[src/rtl/twiddle_cmult_stage_if.sv]
// Stream and twiddle-ROM bundle for twiddle_cmult_stage.
// The "slave" modport is the multiplier's view; "master" drives samples and ROM data.
interface twiddle_cmult_stage_if #(
    parameter int SIZE         = 8,
    parameter int bit_width    = 16,
    parameter int bit_width_tw = 14
);
    logic                           in_valid;
    logic signed [bit_width-1:0]    in_re;
    logic signed [bit_width-1:0]    in_im;
    logic                           tw_en;
    logic        [SIZE-2:0]         tw_addr;
    logic signed [bit_width_tw-1:0] cos_data;
    logic signed [bit_width_tw-1:0] sin_data;
    logic                           out_valid;
    logic signed [bit_width-1:0]    out_re;
    logic signed [bit_width-1:0]    out_im;
    logic                           out_last;

    modport slave (
        input  in_valid, in_re, in_im, cos_data, sin_data,
        output tw_en, tw_addr, out_valid, out_re, out_im, out_last
    );

    modport master (
        output in_valid, in_re, in_im, cos_data, sin_data,
        input  tw_en, tw_addr, out_valid, out_re, out_im, out_last
    );
endinterface

[src/rtl/twiddle_cmult_stage.sv]
// Streaming FFT-stage twiddle multiplier: drives the twiddle ROM and multiplies each sample.
// Define TWIDDLE_CMULT_SAT_EN to saturate results; otherwise they wrap to bit_width bits.
module twiddle_cmult_stage #(
    parameter int N            = 256,
    parameter int SIZE         = 8,
    parameter int STAGE        = 1,
    parameter int bit_width    = 16,
    parameter int bit_width_tw = 14
) (
    input  logic                  clk,
    input  logic                  rst_n,
    twiddle_cmult_stage_if.slave  bus
);
    localparam int PW    = bit_width + bit_width_tw;
    localparam int SW    = PW + 1;
    localparam int SHIFT = bit_width_tw - 2;
    localparam int RW    = SW - SHIFT;

    localparam logic        [SIZE-1:0] TW_MASK  = SIZE'((N >> STAGE) - 1);
    localparam logic        [SIZE-1:0] LAST_CNT = SIZE'(N - 1);
    localparam logic signed [SW-1:0]   RND      = SW'(2 ** (bit_width_tw - 3));
    localparam logic signed [RW-1:0]   MAX_V    = RW'(2 ** (bit_width - 1) - 1);
    localparam logic signed [RW-1:0]   MIN_V    = -MAX_V - RW'(1);

    // Round half-up, then drop the Q-format fraction bits.
    function automatic logic signed [RW-1:0] round_shift(input logic signed [SW-1:0] x);
        logic signed [SW-1:0] t;
        t = x + RND;
        return RW'(t >>> SHIFT);
    endfunction

    function automatic logic signed [bit_width-1:0] reduce(input logic signed [RW-1:0] x);
`ifdef TWIDDLE_CMULT_SAT_EN
        if (x > MAX_V)
            return bit_width'(MAX_V);
        else if (x < MIN_V)
            return bit_width'(MIN_V);
        else
            return bit_width'(x);
`else
        return bit_width'(x);
`endif
    endfunction

    logic [SIZE-1:0] cnt;
    logic [SIZE-1:0] addr_full;

    logic                        vld_p0, last_p0;
    logic signed [bit_width-1:0] re_p0, im_p0;
    logic                        vld_p1, last_p1;
    logic signed [PW-1:0]        rr_p1, ii_p1, ri_p1, ir_p1;

    logic signed [SW-1:0]        re_sum, im_sum;
    logic signed [bit_width-1:0] re_res, im_res;

    assign bus.tw_en   = bus.in_valid;
    assign addr_full   = (cnt & TW_MASK) << (STAGE - 1);
    assign bus.tw_addr = addr_full[SIZE-2:0];

    always_ff @(posedge clk or negedge rst_n) begin
        if (!rst_n)
            cnt <= '0;
        else if (bus.in_valid)
            cnt <= cnt + SIZE'(1);
    end

    // S1: sample registered so it lines up with the ROM's registered cos/sin.
    // S2: four partial products.
    always_ff @(posedge clk) begin
        re_p0 <= bus.in_re;
        im_p0 <= bus.in_im;
        rr_p1 <= PW'(re_p0) * PW'(bus.cos_data);
        ii_p1 <= PW'(im_p0) * PW'(bus.sin_data);
        ri_p1 <= PW'(re_p0) * PW'(bus.sin_data);
        ir_p1 <= PW'(im_p0) * PW'(bus.cos_data);
    end

    // S3: combine, round, reduce to output width.
    assign re_sum = SW'(rr_p1) - SW'(ii_p1);
    assign im_sum = SW'(ri_p1) + SW'(ir_p1);
    assign re_res = reduce(round_shift(re_sum));
    assign im_res = reduce(round_shift(im_sum));

    always_ff @(posedge clk or negedge rst_n) begin
        if (!rst_n) begin
            vld_p0        <= 1'b0;
            last_p0       <= 1'b0;
            vld_p1        <= 1'b0;
            last_p1       <= 1'b0;
            bus.out_valid <= 1'b0;
            bus.out_last  <= 1'b0;
            bus.out_re    <= '0;
            bus.out_im    <= '0;
        end else begin
            vld_p0        <= bus.in_valid;
            last_p0       <= bus.in_valid && (cnt == LAST_CNT);
            vld_p1        <= vld_p0;
            last_p1       <= last_p0;
            bus.out_valid <= vld_p1;
            bus.out_last  <= last_p1;
            if (vld_p1) begin
                bus.out_re <= re_res;
                bus.out_im <= im_res;
            end
        end
    end
endmodule
[src/flat_wrapper.sv]
// flat-port wrapper written by rule: the top's interface ports become plain ports
module twiddle_cmult_stage_flat 
#(
    parameter int N            = 256,
    parameter int SIZE         = 8,
    parameter int STAGE        = 1,
    parameter int bit_width    = 16,
    parameter int bit_width_tw = 14
)
  (clk, rst_n, bus_in_valid, bus_in_re, bus_in_im, bus_cos_data, bus_sin_data, bus_tw_en, bus_tw_addr, bus_out_valid, bus_out_re, bus_out_im, bus_out_last);
  twiddle_cmult_stage_if #(.SIZE(SIZE), .bit_width(bit_width), .bit_width_tw(bit_width_tw)) bus_i ();
  input  logic clk;
  input  logic rst_n;
  input wire logic [$bits(bus_i.in_valid)-1:0] bus_in_valid;
  input wire logic [$bits(bus_i.in_re)-1:0] bus_in_re;
  input wire logic [$bits(bus_i.in_im)-1:0] bus_in_im;
  input wire logic [$bits(bus_i.cos_data)-1:0] bus_cos_data;
  input wire logic [$bits(bus_i.sin_data)-1:0] bus_sin_data;
  output wire logic [$bits(bus_i.tw_en)-1:0] bus_tw_en;
  output wire logic [$bits(bus_i.tw_addr)-1:0] bus_tw_addr;
  output wire logic [$bits(bus_i.out_valid)-1:0] bus_out_valid;
  output wire logic [$bits(bus_i.out_re)-1:0] bus_out_re;
  output wire logic [$bits(bus_i.out_im)-1:0] bus_out_im;
  output wire logic [$bits(bus_i.out_last)-1:0] bus_out_last;
  assign bus_i.in_valid = bus_in_valid;
  assign bus_i.in_re = bus_in_re;
  assign bus_i.in_im = bus_in_im;
  assign bus_i.cos_data = bus_cos_data;
  assign bus_i.sin_data = bus_sin_data;
  assign bus_tw_en = bus_i.tw_en;
  assign bus_tw_addr = bus_i.tw_addr;
  assign bus_out_valid = bus_i.out_valid;
  assign bus_out_re = bus_i.out_re;
  assign bus_out_im = bus_i.out_im;
  assign bus_out_last = bus_i.out_last;
  twiddle_cmult_stage #(.N(N), .SIZE(SIZE), .STAGE(STAGE), .bit_width(bit_width), .bit_width_tw(bit_width_tw)) u_core (.clk(clk), .rst_n(rst_n), .bus(bus_i));
endmodule
[config.mk]
export PLATFORM = asap7
export DESIGN_NAME = twiddle_cmult_stage_flat
export DESIGN_NICKNAME = d
export VERILOG_FILES = /design/src/rtl/twiddle_cmult_stage_if.sv /design/src/rtl/twiddle_cmult_stage.sv /design/src/flat_wrapper.sv
export SDC_FILE = /design/constraint.sdc
export NUM_CORES = 2
export LEC_CHECK = 0
export ABC_CLOCK_PERIOD_IN_PS = 4470
export BUFFER_PORTS_ARGS = -buffer_cell BUFx3_ASAP7_75t_R
export CORE_ASPECT_RATIO = 0.6
export CORE_MARGIN = 1.2
export CORE_UTILIZATION = 30
export CORNER = WC
export DETAILED_ROUTE_END_ITERATION = 16
export PLACE_DENSITY_LB_ADDON = 0.05
export SLEW_MARGIN = 5
export SYNTH_ARGS = -nofsm -noshare
export SYNTH_HDL_FRONTEND = slang
export SYNTH_SLANG_ARGS = --single-unit
[constraint.sdc]
# times in ps, capacitances in fF
create_clock -name clk -period 4470 [get_ports clk]
set_input_delay 1341 -clock clk [delete_from_list [all_inputs] [get_ports clk]]
set_output_delay 1341 -clock clk [all_outputs]
set_load 1 [all_outputs]
==> results.sh <==
export IMPL_stdcell_count=5593
export IMPL_grt_pass1_wl_mm=24.4
export IMPL_die_h_um=36.5
export IMPL_grt_max_degree=38
export IMPL_row_count=125
export IMPL_finalCritPeriodShare_pct=62.5
export IMPL_ys_ff_latch=190
export IMPL_gp_congestion=0.572
export IMPL_grt_busiest_layer="M2"
export IMPL_cts_tree="built"
export IMPL_area_growth_pct=3.28
export IMPL_grt_use_total_pct=9.38
export IMPL_start_kind="primary input"
export IMPL_fin_crit_ps=2793
export IMPL_ys_warn_count=1
export IMPL_critPathSlowestCell="FAx1"
export IMPL_synth_ff_type="DFFHQNx1"
export IMPL_dr_pass1_iters=4
export IMPL_clk_insertion_delay_late_ps=115
export IMPL_postCtsSetupRepairBufs=0
export IMPL_max_stage_delay_ps=215
export IMPL_fmax_mhz=358
export IMPL_max_clock_path_buffers=3
export IMPL_drive_gt1_share_pct=39.3
export IMPL_layout_common_cells="INVx1, AND2x2, FAx1"
export IMPL_die_area_mm2=0.00216
export IMPL_die_w_um=59.3
export IMPL_cts_buffers=25
export IMPL_grt_overflow=0
export IMPL_worst_pin_slew_ps=279
export IMPL_root_buffer="BUFx16f"
export IMPL_routedWlPerCell_um=3.00
export IMPL_crit_required_ps=4562
export IMPL_core_mm2=0.00192
export IMPL_cts_sinks=190
export IMPL_grtUsagem4_pct=2.38
export IMPL_start_util_pct=30.4
export IMPL_syn_inst=5202
export IMPL_gr_usage_m2_pct=26.7
export IMPL_dp_cells=5561
export IMPL_outcome="finished clean"
export IMPL_io_pins=105
export IMPL_path_max_fanout=31
export IMPL_drc=0
export IMPL_cts_max_level=4
export IMPL_slew_headroom_pct=12.9
export IMPL_use_m3_pct=15.8
export IMPL_drtIter0Drc=830
export IMPL_path_buf_inv=6
export IMPL_rsz0062_at_grt="false"
export IMPL_postCtsHoldBufs=0
export IMPL_wl_mm=16.8
export IMPL_cp_common_cell="FAx1"
export IMPL_fin_tns_setup_ps=0
export IMPL_netlist_area_um2=582
export IMPL_arrival_ps=2885
export IMPL_ys_types=53
export IMPL_diodes=0
export IMPL_drv_cap=0
export IMPL_fin_worst_skew_ps=8.81
export IMPL_viasPerCell=6.98
export IMPL_clkTransAtPathRegs_ps=18
export IMPL_post_cts_resized=0
export IMPL_portBuffers=104
export IMPL_final_common_cell="INVx1"
export IMPL_drv_slew=0
export IMPL_syn_avg_cell_area_um2=0.112
export IMPL_setup_viol_count_final=0
export IMPL_cpLargestDelayFamily="adder cells"
export IMPL_critPathKind="primary input to flop"
export IMPL_finalNetCount=6060
export IMPL_hold_viol_final=0
export IMPL_synth_seq_area_share_pct=10.2
export IMPL_cp_end_kind="flop"
export IMPL_final_antenna_net_count=0
export IMPL_grt_pass1_vias=36600
export IMPL_num_vias=39100
export IMPL_hold_path_class="flop to flop"
export IMPL_hpwl_mm=13.7
export IMPL_synthArstFlopShare_pct=24.2
flip-flops by register name, indices dropped and copies added, names as in the netlist:
register,count
u_core.ri_p1,28
u_core.bus.out_last,1
u_core.bus.out_im,16
u_core.cnt,8
u_core.vld_p0,1
u_core.rr_p1,28
u_core.re_p0,16
u_core.bus.out_valid,1
u_core.last_p1,1
u_core.last_p0,1
u_core.bus.out_re,16
u_core.ir_p1,28
u_core.im_p0,16
u_core.vld_p1,1
u_core.ii_p1,28
cell type report:
type / count / area, um2
Fill cell: 9768 / 1320
Tie cell: 46 / 2.01
Sequential cell: 190 / 59.4
Multi-Input combinational cell: 3323 / 441
Tap cell: 377 / 11.0
Clock buffer: 29 / 9.55
Clock inverter: 3 / 0.204
Inverter: 1439 / 63.3
Timing Repair Buffer: 186 / 15.3
routing by layer:
layer  up-vias  wire length [um]
M6           2                 0
M1       13400                 -
M3        1452              6970
M5           2               322
M7           -                 0
M2       24100              8380
M4         161              1080
path summary, 6_finish.rpt:
check	startpoint	slack, ps	cells past startpoint	endpoint
max	bus_cos_data[0]	1677	25	u_core.ir_p1[27]
min	u_core.vld_p0	68	1	u_core.vld_p1
max reg2reg	u_core.im_p0[4]	2772	26	u_core.ir_p1[27]
min reg2reg	u_core.vld_p0	68	1	u_core.vld_p1
max in group asynchronous	rst_n	3074	2	u_core.bus.out_re[11]
min in group asynchronous	rst_n	1234	1	u_core.bus.out_im[3]
cells in the mapped netlist, types with 47 or more instances:
| master | n | area (um2) |
|---|---|---|
| XOR2x2 | 188 | 30.2 |
| MAJx2 | 129 | 16.9 |
| NAND2x1 | 177 | 15.5 |
| INVx1 | 1427 | 62.4 |
| FAx1 | 786 | 160 |
| AO21x1 | 109 | 9.54 |
| NOR2x1 | 118 | 10.3 |
| OA211x2 | 94 | 11.0 |
| AND2x2 | 842 | 73.7 |
| OR3x1 | 47 | 4.11 |
| AND3x1 | 94 | 8.22 |
| OR2x2 | 111 | 9.71 |
| OA21x2 | 82 | 8.37 |
| DFFHQNx1 | 144 | 42.0 |
| XNOR2x2 | 342 | 54.8 |
| BUFx2 | 232 | 16.9 |
through the flow:
stage                     hold WS [ps]  setup slack, ps  area [um2]  utilization (%)
final                             67.7             1677         601             31.4
after global routing              70.4             1597         601             31.4
after CTS                         68.1             1689         601             31.4
after detailed placement          68.1             1556         591             30.9
after global placement            67.9             1527         591             30.9
after floorplan                   67.2             1745         584                -
kinds of logic (layout without fill, tap and decap cells):
kind of cell               Yosys count  after routing  share of synthesized area [%]
AOI/OAI and AO/OA                  438            438                           8.69
xor gates and xnor gates           533            533                           14.7
adders and majority gates          915            915                           30.5
buffers and inverters             1688           1657                           14.1
DFF                                190            190                           10.2
other                                1             46                        0.00751
and+or+nand+nor                   1437           1437                           21.8
Power is not shown: default switching activity piles up to over one toggle a cycle in this logic, so the estimate is an artifact.
